The PDK used here is IHP SG13G2 with a modified .lib file: the timing, capacitance and power values were changed, while the .lef, .gds and wire RC files are unchanged. All results below are for the modified .lib, and differ from what the original PDK gives.

==> config.mk <==
export PLATFORM = ihp-sg13g2
export DESIGN_NAME = nrd_seq_ctrl
export DESIGN_NICKNAME = d
export VERILOG_FILES = /design/src/rtl/nrd_pkg.sv /design/src/rtl/nrd_addsub.sv /design/src/rtl/nrd_seq_ctrl.sv
export SDC_FILE = /design/constraint.sdc
export NUM_CORES = 1
export LEC_CHECK = 0
export BUFFER_PORTS_ARGS = -buffer_cell sg13g2_buf_1
export CAP_MARGIN = 20
export CORE_MARGIN = 25
export CORE_UTILIZATION = 58
export DETAILED_ROUTE_END_ITERATION = 7
export LIB_FILES = /design/modified/sg13g2_stdcell_typ_1p20V_25C.lib
export PLACE_DENSITY = 0.79
export SLEW_MARGIN = 20
export SYNTH_ARGS = -nofsm -noshare
export SYNTH_HDL_FRONTEND = slang
export SYNTH_SLANG_ARGS = --single-unit
==> constraint.sdc <==
create_clock -name clk -period 2.3 [get_ports clk]
set_input_delay 0.46 -clock clk [delete_from_list [all_inputs] [get_ports clk]]
set_output_delay 0.46 -clock clk [all_outputs]
set_load 0.05 [all_outputs]
==> src/rtl/nrd_pkg.sv <==
`default_nettype none
// ---------------------------------------------------------------------------
// Module : nrd_pkg
// Brief  : Shared constants for the non-restoring divider sequencer.
// Rev    : 1.0
// ---------------------------------------------------------------------------
package nrd_pkg;

   localparam int DEFAULT_WIDTH = 4;

   typedef logic [1:0] state_t;

   localparam state_t ST_IDLE    = 2'd0;
   localparam state_t ST_ITER    = 2'd1;
   localparam state_t ST_RESTORE = 2'd2;
   localparam state_t ST_DONE    = 2'd3;

   localparam logic ADD = 1'b0;
   localparam logic SUB = 1'b1;

   localparam logic [DEFAULT_WIDTH-1:0] DBZ_QUOTIENT = '1;

endpackage
`default_nettype wire

==> src/rtl/nrd_addsub.sv <==
`default_nettype none
// ---------------------------------------------------------------------------
// Module : nrd_addsub
// Brief  : Ripple-carry add/subtract; mode=1 subtracts via inverted b + carry-in.
// Rev    : 1.0
// ---------------------------------------------------------------------------
module nrd_addsub #(
   parameter int WIDTH = 5
) (
   input  logic [WIDTH-1:0] a,
   input  logic [WIDTH-1:0] b,
   input  logic             mode,
   output logic [WIDTH-1:0] sum
);

   logic [WIDTH-1:0] w_bx;
   logic [WIDTH-1:0] w_c;

   assign w_bx   = b ^ {WIDTH{mode}};
   assign w_c[0] = mode;

   // The final carry-out is dropped: arithmetic wraps modulo 2^WIDTH.
   for (genvar i = 0; i < WIDTH; i++) begin : g_bit
      assign sum[i] = a[i] ^ w_bx[i] ^ w_c[i];
      if (i < WIDTH - 1) begin : g_carry
         assign w_c[i+1] = (a[i] & w_bx[i]) | (w_c[i] & (a[i] ^ w_bx[i]));
      end
   end

endmodule
`default_nettype wire

==> src/rtl/nrd_seq_ctrl.sv <==
`default_nettype none
// ---------------------------------------------------------------------------
// Module : nrd_seq_ctrl
// Brief  : Multi-cycle unsigned non-restoring divider with valid/ready on both sides.
// Rev    : 1.0
// ---------------------------------------------------------------------------
module nrd_seq_ctrl
   import nrd_pkg::*;
#(
   parameter int WIDTH = DEFAULT_WIDTH
) (
   input  logic             clk,
   input  logic             rst_n,
   input  logic             in_valid,
   output logic             in_ready,
   input  logic [WIDTH-1:0] dividend,
   input  logic [WIDTH-1:0] divisor,
   output logic             out_valid,
   input  logic             out_ready,
   output logic [WIDTH-1:0] quotient,
   output logic [WIDTH-1:0] remainder,
   output logic             div_by_zero,
   output logic             busy
);

   localparam int               CNT_W    = (WIDTH > 1) ? $clog2(WIDTH) : 1;
   localparam logic [CNT_W-1:0] CNT_INIT = CNT_W'(WIDTH - 1);
   localparam logic [WIDTH-1:0] DBZ_Q    = {WIDTH{DBZ_QUOTIENT[0]}};

   state_t           r_state;
   logic [WIDTH:0]   r_a;
   logic [WIDTH-1:0] r_q;
   logic [WIDTH-1:0] r_m;
   logic [CNT_W-1:0] r_cnt;
   logic [WIDTH-1:0] r_quot;
   logic [WIDTH-1:0] r_rem;
   logic             r_dbz;

   logic [WIDTH:0]   w_as_a;
   logic [WIDTH:0]   w_as_b;
   logic [WIDTH:0]   w_as_sum;
   logic             w_as_mode;
   logic [WIDTH:0]   w_a_fix;

   // ITER feeds the shifted {A,Q}; RESTORE feeds A unshifted with a forced add.
   always_comb begin
      w_as_b = {1'b0, r_m};
      if (r_state == ST_RESTORE) begin
         w_as_a    = r_a;
         w_as_mode = ADD;
      end else begin
         w_as_a    = {r_a[WIDTH-1:0], r_q[WIDTH-1]};
         w_as_mode = r_a[WIDTH] ? ADD : SUB;
      end
   end

   nrd_addsub #(
      .WIDTH (WIDTH + 1)
   ) u_addsub (
      .a    (w_as_a),
      .b    (w_as_b),
      .mode (w_as_mode),
      .sum  (w_as_sum)
   );

   assign w_a_fix = r_a[WIDTH] ? w_as_sum : r_a;

   always_ff @(posedge clk or negedge rst_n) begin
      if (!rst_n) begin
         r_state <= ST_IDLE;
         r_a     <= '0;
         r_q     <= '0;
         r_m     <= '0;
         r_cnt   <= '0;
         r_quot  <= '0;
         r_rem   <= '0;
         r_dbz   <= 1'b0;
      end else begin
         case (r_state)
            ST_IDLE: begin
               if (in_valid) begin
                  if (divisor != '0) begin
                     r_a     <= '0;
                     r_q     <= dividend;
                     r_m     <= divisor;
                     r_cnt   <= CNT_INIT;
                     r_state <= ST_ITER;
                  end else begin
                     r_quot  <= DBZ_Q;
                     r_rem   <= dividend;
                     r_dbz   <= 1'b1;
                     r_state <= ST_DONE;
                  end
               end
            end
            ST_ITER: begin
               r_a   <= w_as_sum;
               r_q   <= {r_q[WIDTH-2:0], ~w_as_sum[WIDTH]};
               r_cnt <= r_cnt - CNT_W'(1);
               if (r_cnt == '0) begin
                  r_state <= ST_RESTORE;
               end
            end
            ST_RESTORE: begin
               r_a     <= w_a_fix;
               r_quot  <= r_q;
               r_rem   <= w_a_fix[WIDTH-1:0];
               r_dbz   <= 1'b0;
               r_state <= ST_DONE;
            end
            ST_DONE: begin
               if (out_ready) begin
                  r_state <= ST_IDLE;
               end
            end
            default: r_state <= ST_IDLE;
         endcase
      end
   end

   assign in_ready    = (r_state == ST_IDLE);
   assign out_valid   = (r_state == ST_DONE);
   assign busy        = (r_state != ST_IDLE);
   assign quotient    = r_quot;
   assign remainder   = r_rem;
   assign div_by_zero = r_dbz;

endmodule
`default_nettype wire
==> ihp-sg13g2_excerpts/config.mk <==
# Some lines of ihp-sg13g2/config.mk
# The design's config.mk overrides what is set with ?=.
export DONT_USE_CELLS += \
sg13g2_lgcp_1 \
sg13g2_sighold \
sg13g2_slgcp_1 \
sg13g2_dfrbp_2
export MIN_ROUTING_LAYER    ?= Metal2
export MAX_ROUTING_LAYER    ?= Metal5
==> ihp-sg13g2_excerpts/tech.lef <==
# Some lines of ihp-sg13g2/lef/sg13g2_tech.lef
LAYER Metal1
  TYPE ROUTING ;
  DIRECTION HORIZONTAL ;
  PITCH 0.42 ;
  WIDTH 0.16 ;
END Metal1
LAYER Metal2
  TYPE ROUTING ;
  DIRECTION VERTICAL ;
  PITCH 0.48 ;
  WIDTH 0.20 ;
END Metal2
LAYER Metal3
  TYPE ROUTING ;
  DIRECTION HORIZONTAL ;
  PITCH 0.42 ;
  WIDTH 0.20 ;
END Metal3
LAYER Metal4
  TYPE ROUTING ;
  DIRECTION VERTICAL ;
  PITCH 0.48 ;
  WIDTH 0.20 ;
END Metal4
LAYER Metal5
  TYPE ROUTING ;
  DIRECTION HORIZONTAL ;
  PITCH 0.42 ;
  WIDTH 0.20 ;
END Metal5
# Some lines of ihp-sg13g2/lef/sg13g2_stdcell.lef
SITE CoreSite
  CLASS CORE ;
  SIZE 0.48 BY 3.78 ;
END CoreSite
==> ihp-sg13g2_excerpts/setRC.tcl <==
# Some lines of ihp-sg13g2/setRC.tcl
# kohm/um and pF/um, for estimates until the routed wires are extracted.
set_layer_rc -layer Metal2 -resistance 2.53519E-03 -capacitance 1.69121E-04
set_layer_rc -layer Metal3 -resistance 1.54329E-03 -capacitance 1.82832E-04
set_layer_rc -layer Metal4 -resistance 6.31424E-04 -capacitance 1.66454E-04
set_layer_rc -layer Metal5 -resistance 6.84051E-04 -capacitance 8.57431E-05
set_wire_rc -signal -resistance 2.07259E-03 -capacitance 1.73072E-04
set_wire_rc -clock -resistance 2.48603E-03 -capacitance 1.44812E-04
==> ihp-sg13g2_excerpts/modified/cells.lib <==
/* modified .lib (not the original values) */
/* Excerpt of the modified library that the flow read. It holds, for a selection of cell families,
   the type with the most total area after synthesis of run 1. It also covers part of the worst
   setup path after synthesis of run 1. Some of that path's arcs have their delay table, with only
   the index points near the path's slews and loads. Further tables are examples, with their first
   few index points only. Everything else is left out. */
/* /design/modified/sg13g2_stdcell_typ_1p20V_25C.lib (modified) */
library (sg13g2_stdcell_typ_1p20V_25C) {
  delay_model : table_lookup;
  capacitive_load_unit (1,pf);
  leakage_power_unit : "1pW";
  time_unit : "1ns";
  voltage_unit : "1V";
  nom_voltage : 1.2;
  power_lut_template (POWER_7x7ds1) {
    variable_1 : input_transition_time;
    variable_2 : total_output_net_capacitance;
  }
  lu_table_template (TIMING_DELAY_7x7ds1) {
    variable_1 : input_net_transition;
    variable_2 : total_output_net_capacitance;
  }
  power_lut_template (passive_POWER_7x1ds1) {
    variable_1 : input_transition_time;
  }
  cell (sg13g2_a22oi_1) {
    area : 10.8486;
    cell_leakage_power : 162.472;
    pin (Y) {
      direction : "output";
      function : "!((A1*A2)+(B1*B2))";
      timing () {
        related_pin : "A1";
        timing_sense : negative_unate;
        timing_type : combinational;
        cell_rise (TIMING_DELAY_7x7ds1) {
          index_1 ("0.0186, 0.0966");
          index_2 ("0.001, 0.0234");
          values ( \
            "0.0746239, 0.256059", \
            "0.113199, 0.302021" \
          );
        }
      }
      internal_power () {
        related_pin : "B2";
        rise_power (POWER_7x7ds1) {
          index_1 ("0.0186, 0.0966");
          index_2 ("0.001, 0.0234, 0.039");
          values ( \
            "0.00225358, 0.00246638, 0.0024561", \
            "0.00202296, 0.00226946, 0.00232207" \
          );
        }
      }
    }
    pin (A1) {
      direction : "input";
      capacitance : 0.00294843;
    }
    pin (A2) {
      direction : "input";
      capacitance : 0.00294091;
    }
    pin (B1) {
      direction : "input";
      capacitance : 0.00288598;
    }
    pin (B2) {
      direction : "input";
      capacitance : 0.00286462;
    }
  }
  cell (sg13g2_and2_1) {
    area : 9.072;
    cell_leakage_power : 183.021;
    pin (X) {
      direction : "output";
      function : "(A*B)";
      timing () {
        related_pin : "A";
        timing_sense : positive_unate;
        timing_type : combinational;
        cell_rise (TIMING_DELAY_7x7ds1) {
          index_1 ("0.0186, 0.0966");
          index_2 ("0.001, 0.0234, 0.039");
          values ( \
            "0.0914905, 0.186413, 0.246723", \
            "0.135912, 0.232178, 0.292383" \
          );
        }
      }
    }
    pin (A) {
      direction : "input";
      capacitance : 0.00223745;
    }
    pin (B) {
      direction : "input";
      capacitance : 0.00223179;
    }
  }
  cell (sg13g2_buf_1) {
    area : 7.2576;
    pin (X) {
      direction : "output";
      function : "A";
      timing () {
        related_pin : "A";
        timing_sense : positive_unate;
        timing_type : combinational;
        cell_fall (TIMING_DELAY_7x7ds1) {
          index_1 ("0.0186, 0.0966");
          index_2 ("0.0234, 0.039");
          values ( \
            "0.186651, 0.246999", \
            "0.245895, 0.306357" \
          );
        }
      }
    }
    pin (A) {
      direction : "input";
      capacitance : 0.00192388;
    }
  }
  cell (sg13g2_buf_8) {
    area : 23.5872;
    cell_leakage_power : 1122.16;
    pin (X) {
      direction : "output";
      function : "A";
    }
    pin (A) {
      direction : "input";
      capacitance : 0.00728091;
    }
  }
  cell (sg13g2_dfrbpq_1) {
    area : 48.9888;
    cell_leakage_power : 418.623;
    pin (Q) {
      direction : "output";
      function : "IQ";
      timing () {
        related_pin : "CLK";
        timing_sense : non_unate;
        timing_type : rising_edge;
        cell_fall (TIMING_DELAY_7x7ds1) {
          index_1 ("0.0186, 0.0966");
          index_2 ("0.001, 0.0234, 0.039");
          values ( \
            "0.189771, 0.257215, 0.299789", \
            "0.23603, 0.303629, 0.346372" \
          );
        }
      }
    }
    pin (CLK) {
      direction : "input";
      capacitance : 0.00296356;
      internal_power () {
        rise_power (passive_POWER_7x1ds1) {
          index_1 ("0.0186, 0.0966");
          values ( \
            "0.00784323, 0.00756895" \
          );
        }
      }
    }
    pin (D) {
      direction : "input";
      capacitance : 0.00151899;
    }
    pin (RESET_B) {
      direction : "input";
      capacitance : 0.00544273;
    }
    ff (IQ,IQN) {
      clear : "RESET_B'";
      clocked_on : "CLK";
      next_state : "D";
    }
  }
  cell (sg13g2_inv_1) {
    area : 5.4432;
    cell_leakage_power : 49.1425;
    pin (Y) {
      direction : "output";
      function : "!(A)";
      timing () {
        related_pin : "A";
        timing_sense : negative_unate;
        timing_type : combinational;
        cell_fall (TIMING_DELAY_7x7ds1) {
          index_1 ("0.6408, 1.263");
          index_2 ("0.039, 0.0648, 0.108");
          values ( \
            "0.344819, 0.443944, 0.577616", \
            "0.478344, 0.614667, 0.796167" \
          );
        }
      }
    }
    pin (A) {
      direction : "input";
      capacitance : 0.00266673;
    }
  }
  cell (sg13g2_mux2_1) {
    area : 18.144;
    cell_leakage_power : 224.168;
    pin (X) {
      direction : "output";
      function : "(!S*A0)+(S*A1)";
      timing () {
        related_pin : "A0";
        timing_sense : positive_unate;
        timing_type : combinational;
        cell_rise (TIMING_DELAY_7x7ds1) {
          index_1 ("0.0186, 0.0966");
          index_2 ("0.001, 0.0234");
          values ( \
            "0.103424, 0.195873", \
            "0.149915, 0.242799" \
          );
        }
      }
      internal_power () {
        related_pin : "S";
        rise_power (POWER_7x7ds1) {
          index_1 ("0.0186, 0.0966");
          index_2 ("0.001, 0.0234, 0.039");
          values ( \
            "0.0100752, 0.0104977, 0.0105282", \
            "0.00997383, 0.0103749, 0.0104397" \
          );
        }
      }
    }
    pin (A0) {
      direction : "input";
      capacitance : 0.00328105;
    }
    pin (A1) {
      direction : "input";
      capacitance : 0.00340384;
    }
    pin (S) {
      direction : "input";
      capacitance : 0.00595937;
    }
  }
  cell (sg13g2_nand2_1) {
    area : 7.2576;
    cell_leakage_power : 90.1826;
    pin (Y) {
      direction : "output";
      function : "!(A*B)";
    }
    pin (A) {
      direction : "input";
      capacitance : 0.00328996;
    }
    pin (B) {
      direction : "input";
      capacitance : 0.00339506;
    }
  }
  cell (sg13g2_nand4_1) {
    area : 10.8864;
    pin (Y) {
      direction : "output";
      function : "!(A*B*C*D)";
      timing () {
        related_pin : "D";
        timing_sense : negative_unate;
        timing_type : combinational;
        cell_rise (TIMING_DELAY_7x7ds1) {
          index_1 ("0.0186, 0.0966");
          index_2 ("0.001, 0.0234");
          values ( \
            "0.0331515, 0.0971125", \
            "0.0655511, 0.139638" \
          );
        }
      }
    }
    pin (A) {
      direction : "input";
      capacitance : 0.00327297;
    }
    pin (B) {
      direction : "input";
      capacitance : 0.00343179;
    }
    pin (C) {
      direction : "input";
      capacitance : 0.00345314;
    }
    pin (D) {
      direction : "input";
      capacitance : 0.00341925;
    }
  }
  cell (sg13g2_nor2_1) {
    area : 7.2576;
    cell_leakage_power : 85.4112;
    pin (Y) {
      direction : "output";
      function : "!(A+B)";
      timing () {
        related_pin : "A";
        timing_sense : negative_unate;
        timing_type : combinational;
        cell_rise (TIMING_DELAY_7x7ds1) {
          index_1 ("0.174, 0.3294, 0.6408, 1.263");
          index_2 ("0.001, 0.0234");
          values ( \
            "0.129472, 0.381473", \
            "0.155438, 0.460291", \
            "0.186735, 0.585309", \
            "0.228497, 0.763384" \
          );
        }
      }
      timing () {
        related_pin : "B";
        timing_sense : negative_unate;
        timing_type : combinational;
        cell_rise (TIMING_DELAY_7x7ds1) {
          index_1 ("0.0966, 0.174, 0.3294");
          index_2 ("0.0234, 0.039, 0.0648, 0.108");
          values ( \
            "0.33526, 0.484079, 0.729561, 1.13987", \
            "0.390141, 0.541083, 0.786448, 1.19665", \
            "0.486529, 0.653077, 0.906246, 1.31743" \
          );
        }
      }
    }
    pin (A) {
      direction : "input";
      capacitance : 0.00307109;
    }
    pin (B) {
      direction : "input";
      capacitance : 0.00294825;
    }
  }
  cell (sg13g2_o21ai_1) {
    area : 9.072;
    cell_leakage_power : 170.964;
    pin (Y) {
      direction : "output";
      function : "!((A1+A2)*B1)";
      timing () {
        related_pin : "A2";
        timing_sense : negative_unate;
        timing_type : combinational;
        cell_fall (TIMING_DELAY_7x7ds1) {
          index_1 ("0.0186, 0.0966, 0.174, 0.3294");
          index_2 ("0.001, 0.0234");
          values ( \
            "0.0479733, 0.163081", \
            "0.07633, 0.205864", \
            "0.091831, 0.241135", \
            "0.110168, 0.297935" \
          );
        }
      }
    }
    pin (A1) {
      direction : "input";
      capacitance : 0.00313554;
    }
    pin (A2) {
      direction : "input";
      capacitance : 0.00310676;
    }
    pin (B1) {
      direction : "input";
      capacitance : 0.00298496;
    }
  }
  cell (sg13g2_or2_1) {
    area : 9.072;
    cell_leakage_power : 133.278;
    pin (X) {
      direction : "output";
      function : "(A+B)";
      timing () {
        related_pin : "A";
        timing_sense : positive_unate;
        timing_type : combinational;
        cell_rise (TIMING_DELAY_7x7ds1) {
          index_1 ("0.0186, 0.0966, 0.174");
          index_2 ("0.001, 0.0234, 0.039");
          values ( \
            "0.0975144, 0.21165, 0.286789", \
            "0.161808, 0.276848, 0.352079", \
            "0.20327, 0.319815, 0.394975" \
          );
        }
      }
    }
    pin (A) {
      direction : "input";
      capacitance : 0.00291312;
    }
    pin (B) {
      direction : "input";
      capacitance : 0.0027106;
    }
  }
  cell (sg13g2_xor2_1) {
    area : 14.5152;
    cell_leakage_power : 177.424;
    pin (X) {
      direction : "output";
      function : "(A^B)";
      timing () {
        related_pin : "A";
        timing_sense : non_unate;
        timing_type : combinational;
        cell_rise (TIMING_DELAY_7x7ds1) {
          index_1 ("0.0186, 0.0966");
          index_2 ("0.001, 0.0234");
          values ( \
            "0.0681224, 0.221174", \
            "0.101314, 0.25957" \
          );
        }
      }
    }
    pin (A) {
      direction : "input";
      capacitance : 0.00482603;
    }
    pin (B) {
      direction : "input";
      capacitance : 0.00431391;
    }
  }
}
# results with the modified .lib
=== Use of the excerpt's cells after synthesis of run 1 ===
{| class="wikitable"
|+ Cells by type
! cell !! count !! area of all instances (um^2)
|-
| dfrbpq_1 || 26 || 1273.7
|-
| mux2_1 || 10 || 181.4
|-
| a22oi_1 || 13 || 141.0
|-
| o21ai_1 || 15 || 136.1
|-
| nand2_1 || 18 || 130.6
|-
| xor2_1 || 8 || 116.1
|-
| inv_1 || 21 || 114.3
|-
| nor2_1 || 14 || 101.6
|-
| buf_8 || 4 || 94.3
|-
| nand4_1 || 4 || 43.5
|-
| buf_1 || 5 || 36.3
|-
| and2_1 || 1 || 9.1
|-
| or2_1 || 1 || 9.1
|-
| types not in the excerpt (16) || 58 || 684.0
|-
| all cells || 198 || 3071.3
|}

=== Worst setup path after synthesis of run 1, arc by arc ===
No wires, ideal clock.

* Path kind: register to register
* Clock arrival at the launching flip-flop: 0.0000 ns

{| class="wikitable"
|+ Arcs
! cell !! arc !! edge in and out !! input slew (ns) !! fanout !! output load (pF) !! cell delay (ns)
|-
| dfrbpq_1 || CLK to Q || rise to fall || 0.0000 || 3 || 0.0109 || 0.2084
|-
| buf_1 || A to X || fall to fall || 0.0526 || 10 || 0.0306 || 0.2403
|-
| nor2_1 || B to Y || fall to rise || 0.1755 || 5 || 0.0624 || 0.7646
|-
| inv_1 || A to Y || rise to fall || 0.8614 || 2 || 0.0531 || 0.4536
|-
| nor2_1 || A to Y || fall to rise || 0.3349 || 1 || 0.0033 || 0.1872
|-
| o21ai_1 || A2 to Y || rise to fall || 0.1378 || 1 || 0.0033 || 0.0988
|-
| nand4_1 || D to Y || fall to rise || 0.0932 || 1 || 0.0015 || 0.0658
|}

* Arrival: 2.0187 ns
* Data required time: 2.1482 ns
* Setup slack: 0.1295 ns

# results with the modified .lib
==> run metrics, run 1 <==
outcome=finished, final reports clean; CTS tree=done; Post-DRT Antenna Nets=0; synthesized area=around 0.003 sq mm; # rows=18; number of vias per cell=between 6 and 7; Iteration-0 DRC Markers=141; Hold WC Path Type=reg -> reg; Logic pwr share=0.577; Clock Latency Late Sink=0.37 ns; Synth Flop Type=dfrbpq_1; Routed WL=roughly 6000 microns; first-pass GRT wire length=between 9000 and 10000 microns; DIE HEIGHT=roughly 120 microns; power density cells=slightly above 700 mW/mm^2; final setup vio count=0; Distinct cells, synth=29; DR WL/cell=around 26 microns; maximum vdd drop=~3.9 mV; I/O pins=24; Ys Warns=1; root buffer cell=buf_4; post-route clock period utilization=0.949; setup tns final=0 ns; tap cell count=0; Startpoint Class=flip-flop; critical path capture point type=flip-flop; Mean Syn Cell Area=roughly 16 sq um; Crit Path Max Fanout=8; Rel. slew slack=0.793; FF+latch count, synth=26; f_max=approximately 460 MHz; Worst Tran Pin Value=~0.52 ns; WP data required=about 2.5 ns; pin count of the biggest net entering global routing=9; max incr delay on CP=around 0.43 ns; Total Nets Final=between 200 and 250; # diodes=0; detailed placement HPWL=4710 microns; CTS Hold Bufs=0; Worst path slowest cell=nor2b_2; Initial Util=0.627; Congestion Overflow GR=0; final hold vios=0; final slew viol count=0; Clk pin slew, worst setup/hold paths=about 0.09 ns; placed cell count=~230; CTS buffer count=5; Die Wd=between 100 and 150 microns; vias in the first global route=approximately 1500; register share of total power=0.345; Initial DRT Pass Iterations=4; Core ar.=around 0.005 sq mm; WS Path Type=reg -> reg; cell-internal power=approximately 1.3 mW; Cells after Synth=198; Max-Cap Viols=0; NetSw=roughly 1.0 mW; Fin Clk Skew=~0.011 ns; worst path cell trace=nor2b_2, nor3_1, a21o_1, a21oi_1, o21ai_1, xnor2_1, a221oi_1; IO Port Bufs=23; die area=approximately 0.015 sq mm; Tmin final=about 2.2 ns; via count=roughly 1600; P_leak=about 120 nW; switching part of the total=0.447; Seq/Total Area, Yosys=0.415; clock share of power=0.078; Layout area overhead=6.50%; max-fanout violation count=0; CTS H-Tree Depth=2; Mapped Nets=210; DRC viols=0; TritonCTS sink count=26; initial antenna violation count=0; Final GP Congestion=between 0.4 and 0.5; RSZ-0062 raised after global routing=false; Clock Path Buffers=2; Cell Count, Final, Fillers Out=between 200 and 250; Tot GR Track Use=0.0558; share of cells above drive strength 1=0.0644; CP arrival=between 2 and 2.5 ns
[kinds of logic after synthesis]
group,share of synthesized area
compound gates,0.177
xor+xnor,0.0709
simple gates,0.170
mux,0.0656
flops,0.415
buf+inv,0.102
[cells in the final DEF (no fill, tap or decap)]
| master | netlist | routed |
|---|---|---|
| a21o_1 | 6 | 6 |
| a21oi_1 | 13 | 13 |
| a21oi_2 | 1 | 1 |
| a221oi_1 | 4 | 4 |
| a22oi_1 | 13 | 13 |
| and2_1 | 1 | 1 |
| buf_1 | 5 | 38 |
| buf_2 | 1 | 2 |
| buf_4 | 1 | 7 |
| dfrbpq_1 | 26 | 26 |
| inv_1 | 21 | 21 |
| mux2_1 | 10 | 10 |
| mux2_2 | 1 | 1 |
| nand2_1 | 18 | 18 |
| nand2b_1 | 5 | 5 |
| nand2b_2 | 1 | 1 |
| nand3_1 | 8 | 8 |
| nand3b_1 | 1 | 1 |
| nand4_1 | 4 | 4 |
| nor2_1 | 14 | 13 |
| nor2_2 | 0 | 1 |
| nor2b_2 | 2 | 2 |
| nor3_1 | 5 | 5 |
| nor4_1 | 1 | 1 |
| o21ai_1 | 15 | 15 |
| or2_1 | 1 | 1 |
| xnor2_1 | 7 | 7 |
| xor2_1 | 8 | 8 |
[path summary, 6_finish.rpt]
| check | startpoint | end | slack [ns] | cells after the start |
|---|---|---|---|---|
| max in group asynchronous | rst_n | quotient[2] | 1.16 | 2 |
| max | r_state[1] | r_q[0] | 0.12 | 7 |
| min in group asynchronous | rst_n | r_m[2] | 0.58 | 1 |
| min | remainder[0] | remainder[0] | 0.39 | 2 |
| min reg2reg | remainder[0] | remainder[0] | 0.39 | 2 |
| max reg2reg | r_state[1] | r_q[0] | 0.12 | 7 |
[metal layers]
metal / wire length (microns) / part of all wire / up-vias / track usage
Metal5: 18 / 0.0030 / - / 0
Metal2: 3150 / 0.52 / 707 / 0.152
Metal4: 357 / 0.059 / 2 / 0.00209
Metal3: 2480 / 0.41 / 79 / 0.0785
Metal1: - / - / 767 / -
[timing repair]
action / in CTS / in global routing
setup endpoints to repair: 0 / 2
resized for setup: 0 / 2
setup buffers: 0 / 0
[worst max-delay path: cells and delay by family (launching register included)]
family	cells	cell delay (ns)
AOI/OAI and AO/OA	4	0.88
xor gates and xnor gates	1	0.18
DFF	1	0.36
and+or+nand+nor	2	0.57
[through the flow]
stage               total power [mW]  instance area [sq um]   util  hold WS, ns  setup slack (ns)
floorplan                       1.90                   3070      -        0.352             0.130
global placement                2.07                   3160  0.646        0.350             0.276
detailed placement              2.13                   3160  0.646        0.354             0.248
CTS                             2.33                   3270  0.667        0.366            0.0832
global route                    2.51                   3270  0.668        0.364            0.0217
finish                          2.34                   3270  0.668        0.389             0.118
[synthesized netlist by cell type (4+ instances only)]
cell      instances  area (sq um)
nor2_1           14           102
o21ai_1          15           136
buf_1             5          36.3
dfrbpq_1         26          1270
nand4_1           4          43.5
xor2_1            8           116
a21o_1            6          76.2
a22oi_1          13           141
nor3_1            5          45.4
nand3_1           8          72.6
xnor2_1           7           102
inv_1            21           114
buf_8             4          94.3
mux2_1           10           181
nand2_1          18           131
nand2b_1          5          45.4
a221oi_1          4          58.1
a21oi_1          13           118
[state kept, by name (all words and copies together) (netlist names)]
register,flops
quotient,4
r_a,5
remainder,4
div_by_zero,1
r_q,4
r_state,2
r_cnt,2
r_m,4
[power groups by stage]
stage	Clock, mW	Combinational [mW]	Sequential, mW
2_1_floorplan	0	1.06	0.848
4_1_cts	0.185	1.34	0.804
3_3_place_gp	0	1.27	0.797
5_1_grt	0.201	1.48	0.827
6_report	0.182	1.35	0.807
3_5_place_dp	0	1.32	0.814
[final cells by class]
type | instances | area [sq um]
sequential | 26 | 1270
inverter | 21 | 114
multi-input combinational | 139 | 1490
timing repair buffer | 40 | 294
clock buffer | 7 | 102
fill | 262 | 1630
No activity file was read; power rests on OpenSTA's default activity.
==> run 2: changes to the inputs <==
--- a/config.mk
+++ b/config.mk
@@ -7,8 +7,10 @@
 export LEC_CHECK = 0
 export BUFFER_PORTS_ARGS = -buffer_cell sg13g2_buf_1
 export CAP_MARGIN = 20
+export CELL_PAD_IN_SITES_DETAIL_PLACEMENT = 1
+export CELL_PAD_IN_SITES_GLOBAL_PLACEMENT = 1
 export CORE_MARGIN = 25
-export CORE_UTILIZATION = 58
+export CORE_UTILIZATION = 46
 export DETAILED_ROUTE_END_ITERATION = 7
 export LIB_FILES = /design/modified/sg13g2_stdcell_typ_1p20V_25C.lib
 export PLACE_DENSITY = 0.79
# results with the modified .lib
==> run 2 against run 1 <==
Net effect: utilization down 16 points; via count fell by 0.64%; critical path depth grew 2; global-route usage decreased by 0.078 points; combinational power rose by 3%; die area up 15%; non-clock buffer count increased by 4; first-iteration DRC count down 45%; clock power is essentially flat; flip-flop and latch count stayed put; worst hold slack worse by 0.0085 ns; sequential power is 0.5% higher; largest cell class unchanged; largest power group unchanged.
==> run metrics, run 2 (synthesis gave the netlist of run 1 again) <==
DIE HEIGHT=roughly 130 microns; Crit Path Max Fanout=8; Biggest register=r_a; die area=about 0.017 sq mm; critical path capture point type=flip-flop; IO Port Bufs=23; final hold slack=0.381 ns; tap cell count=0; CTS H-Tree Depth=2; final hold vios=0; Power, Total=approximately 2.4 mW; Initial Util=0.477; detailed placement HPWL=5370 microns; Post-DRT Antenna Nets=0; P_leak=roughly 190 nW; placed cell count=~230; setup tns final=0 ns; power density cells=~720 mW/mm^2; max-fanout violation count=0; WS Path Type=reg -> reg; dpl cell area=about 0.0032 sq mm; dpl ws=~0.2 ns; Worst Setup Slack, final=around 0.15 ns; fill count=between 400 and 500; commonest non-fill, non-tap cell in the layout=buf_1; Layout area overhead=7.32%; post-route clock period utilization=0.935; TritonCTS sink count=26; Startpoint Class=flip-flop; WP data required=roughly 2.5 ns; Initial DRT Pass Iterations=4; root buffer cell=buf_4; Die Wd=around 130 microns; maximum vdd drop=4.55 mV; via count=~1500; DR WL/cell=slightly below 30 microns; post-route cell area=roughly 0.0033 sq mm; Total Nets Final=~250; Rel. slew slack=0.834; CTS buffer count=5; initial antenna violation count=0; Core ar.=0.00644 sq mm; RSZ-0062 raised after global routing=false; Congestion Overflow GR=0; first-pass GRT wire length=10900 microns; I/O pins=24; Iteration-0 DRC Markers=77; number of flip-flops in the largest register=5; Hold WC Path Type=reg -> reg; final setup vio count=0; pin count of the biggest net entering global routing=9; share of cells above drive strength 1=0.0591; Max-Cap Viols=0; Clock Path Buffers=2; Tmin final=roughly 2.1 ns; final slew viol count=0; CTS Hold Bufs=0; # diodes=0; CTS tree=done; Fin Clk Skew=0.0123 ns; DRC viols=0; outcome=finished, final reports clean; Worst Setup SP=r_state[1]; vias in the first global route=approximately 1600; Hold Path Origin=remainder[1]; Final GP Congestion=around 0.48; number of vias per cell=approximately 6.5; Clk pin slew, worst setup/hold paths=0.09 ns; f_max=about 470 MHz; Cell Count, Final, Fillers Out=~240; Post-Route Utilization=0.512; # rows=21; commonest non-fill, non-tap cells in the layout=42 x buf_1, 26 x dfrbpq_1, 21 x inv_1, 18 x nand2_1, 15 x o21ai_1; Tot GR Track Use=0.0551; Routed WL=around 7000 microns; CP arrival=around 2.4 ns; Clock Latency Late Sink=approximately 0.36 ns; worst reg2reg startpoint=r_state[1]; Worst Tran Pin Value=about 0.42 ns
==> run 2: final timing paths <==
| check | to | slack (ns) | cells past startpoint |
|---|---|---|---|
| worst min register to register | remainder[1] | 0.38 | 2 |
| worst min-delay path | remainder[1] | 0.38 | 2 |
| worst max register to register | r_a[4] | 0.15 | 9 |
| worst max-delay path | r_a[4] | 0.15 | 9 |
| max in group asynchronous | remainder[2] | 1.09 | 2 |
| min in group asynchronous | r_m[0] | 0.63 | 1 |
==> run 2: critical path: stages (launching register included) <==
cell	delay, ns
dfrbpq_1	0.36
nor2b_2	0.35
buf_1	0.26
a21oi_1	0.08
a221oi_1	0.20
nand3b_1	0.13
o21ai_1	0.10
buf_2	0.21
mux2_1	0.21
nand4_1	0.11
==> run 2: power breakdown <==
| group | internal [mW] | switching, mW |
|---|---|---|
| combinational | 0.577 | 0.814 |
| clock | 0.0776 | 0.101 |
| sequential | 0.651 | 0.161 |
| total | 1.30 | 1.08 |
==> run 2: layer usage <==
layer   part of all wire  global-route usage  vias up  wire length (microns)
Metal2              0.59               0.156      730                   4000
Metal5                 0                   0        -                      0
Metal1                 -                   -      779                      -
Metal3              0.38              0.0726       36                   2600
Metal4             0.033             0.00210        0                    226
==> run 2: repair_timing <==
item,in CTS,in global routing
resized for setup,0,1
endpoints found under the setup margin,0,5
setup buffers,0,3
==> run 2: area by class of cell <==
class | count | area (sq um) | area share
clock buffer | 7 | 102 | 0.0308
multi-input combinational | 139 | 1480 | 0.450
sequential | 26 | 1270 | 0.386
timing repair buffer | 44 | 323 | 0.0980
inverter | 21 | 114 | 0.0347
==> run 3: changes to the inputs <==
--- a/config.mk
+++ b/config.mk
@@ -7,13 +7,13 @@
 export LEC_CHECK = 0
 export BUFFER_PORTS_ARGS = -buffer_cell sg13g2_buf_1
 export CAP_MARGIN = 20
-export CELL_PAD_IN_SITES_DETAIL_PLACEMENT = 1
-export CELL_PAD_IN_SITES_GLOBAL_PLACEMENT = 1
+export CELL_PAD_IN_SITES_DETAIL_PLACEMENT = 2
+export CELL_PAD_IN_SITES_GLOBAL_PLACEMENT = 2
 export CORE_MARGIN = 25
-export CORE_UTILIZATION = 46
+export CORE_UTILIZATION = 41
 export DETAILED_ROUTE_END_ITERATION = 7
 export LIB_FILES = /design/modified/sg13g2_stdcell_typ_1p20V_25C.lib
-export PLACE_DENSITY = 0.79
+export PLACE_DENSITY = 0.85
 export SLEW_MARGIN = 20
 export SYNTH_ARGS = -nofsm -noshare
 export SYNTH_HDL_FRONTEND = slang
==> constraint.sdc (replaced) <==
create_clock -name clk -period 2.7 [get_ports clk]
set_input_delay 0.54 -clock clk [delete_from_list [all_inputs] [get_ports clk]]
set_output_delay 0.54 -clock clk [all_outputs]
set_load 0.05 [all_outputs]
# results with the modified .lib
==> run 3 against run 2 <==
Net effect: design area down 1.2%; wire length increased by 4.1%; largest cell class unchanged; utilization down 5.6 points; highest routed layer unchanged; clock skew fell by 0.0022 ns; combinational power is 16% lower; cell count fell by 2.1%; sequential share of layout area rose by 0.45 points; non-clock buffer count decreased by 5; first-iteration DRC count rose by 40%; clock power decreased by 14%.
==> run metrics, run 3 (synthesis gave the netlist of run 1 again) <==
first-pass GRT wire length=approximately 11000 microns; max-fanout violation count=0; Die Wd=137 microns; Max-Cap Viols=0; WS Path Type=reg -> out; # rows=22; pin count of the biggest net entering global routing=9; outcome=finished, final reports clean; commonest non-fill, non-tap cell in the layout=buf_1; Hold Path Origin=remainder[1]; worst reg2reg startpoint=r_state[0]; IO Port Bufs=23; wire length on Metal4=approximately 100 microns; die area=between 0.015 and 0.02 sq mm; Tmin final=2.39 ns; final hold vios=0; CTS H-Tree Depth=2; initial antenna violation count=0; Tot GR Track Use=0.0552; CTS Hold Bufs=0; number of vias per cell=roughly 6.5; CTS buffer count=5; Rel. slew slack=0.770; final setup vio count=0; Worst Setup SP=r_state[0]; WP data required=about 2.2 ns; dpl ws=0.326 ns; DRC viols=0; I/O pins=24; Hold WC Path Type=reg -> reg; Routed WL=between 7000 and 8000 microns; power density cells=619 mW/mm^2; final slew viol count=0; number of flip-flops in the largest register=5; RSZ-0062 raised after global routing=false; P_leak=around 260 nW; # diodes=0; Startpoint Class=flip-flop; Clock Path Buffers=2; Biggest register=r_a; f_max=roughly 420 MHz; Core ar.=0.00715 sq mm; Fin Clk Skew=roughly 0.010 ns; setup tns final=0 ns; Congestion Overflow GR=0; Worst Tran Pin Value=0.577 ns; Final GP Congestion=slightly above 0.5; Post-CTS Setup Bufs=0; PostCTS Resize Cnt=0; Metal2 wire length=between 4000 and 5000 microns; Initial Util=0.430; maximum vdd drop=around 3.8 mV; vias in the first global route=between 1500 and 2000; DIE HEIGHT=~140 microns; TritonCTS sink count=26; share of cells above drive strength 1=0.0560; commonest non-fill, non-tap cells in the layout=38 x buf_1, 26 x dfrbpq_1, 21 x inv_1, 18 x nand2_1, 15 x o21ai_1; Iteration-0 DRC Markers=roughly 110; DR WL/cell=about 31 microns; Worst Setup Slack, final=slightly above 0.3 ns; fill count=~490; Clock Latency Late Sink=roughly 0.37 ns; via count=approximately 1500; post-route clock period utilization=0.886; root buffer cell=buf_4; tap cell count=0; detailed placement HPWL=between 5000 and 6000 microns; Metal3 wire len=between 2000 and 3000 microns; Initial DRT Pass Iterations=4; Layout area overhead=6.08%; CTS tree=done; CP arrival=1.85 ns; critical path capture point type=output pin; Post-DRT Antenna Nets=0; Crit Path Max Fanout=7; Clk pin slew, worst setup/hold paths=around 0.09 ns; Total Nets Final=between 200 and 250
## run 3: cell count changes in the layout (fill, tap and decap cells not counted), sizes merged
cell  delta
buf      -5
## run 3: final timing paths
path                                 to  slack, ns  cells after the start
max reg2reg                remainder[2]       0.37                      9
max in group asynchronous   quotient[2]       1.54                      2
min reg2reg                remainder[1]       0.38                      2
min                        remainder[1]       0.38                      2
max                            in_ready       0.31                      3
min in group asynchronous        r_a[0]       0.63                      1
## run 3: layout make-up
| type | instances | area, sq um | share of cell area |
|---|---|---|---|
| clock buffers | 7 | 102 | 0.0312 |
| inverters | 21 | 114 | 0.0351 |
| multi-input cells | 139 | 1480 | 0.455 |
| flip-flops and latches | 26 | 1270 | 0.391 |
| repair buffers | 39 | 285 | 0.0874 |
## run 3: worst max-delay path, stage by stage, from the launching register on
cell and delay [ns]:
dfrbpq_1 0.35, buf_1 0.29, nor2_1 0.35, buf_1 0.50
## run 3: report_power, final
part,internal (mW),switching (mW)
combinational,0.480,0.690
sequential,0.554,0.138
clock,0.0661,0.0881
total,1.10,0.917
## run 3: stage by stage
step                hold slack, ns   util  power [mW]  instance area (sq um)  instances
finish                       0.384  0.456        2.02                   3260        232
CTS                          0.389  0.456        2.03                   3260        232
global placement             0.345  0.442        1.79                   3160        225
floorplan                    0.352      -        1.62                   3070        198
detailed placement           0.355  0.442        1.86                   3160        225
global route                 0.416  0.456        2.18                   3260        232
## run 3: metal layers
layer | vias to the layer above | part of all wire | track usage
Metal1 | 769 | - | -
Metal3 | 23 | 0.42 | 0.0813
Metal4 | 0 | 0.014 | 0
Metal2 | 706 | 0.57 | 0.147
Metal5 | - | 0 | 0
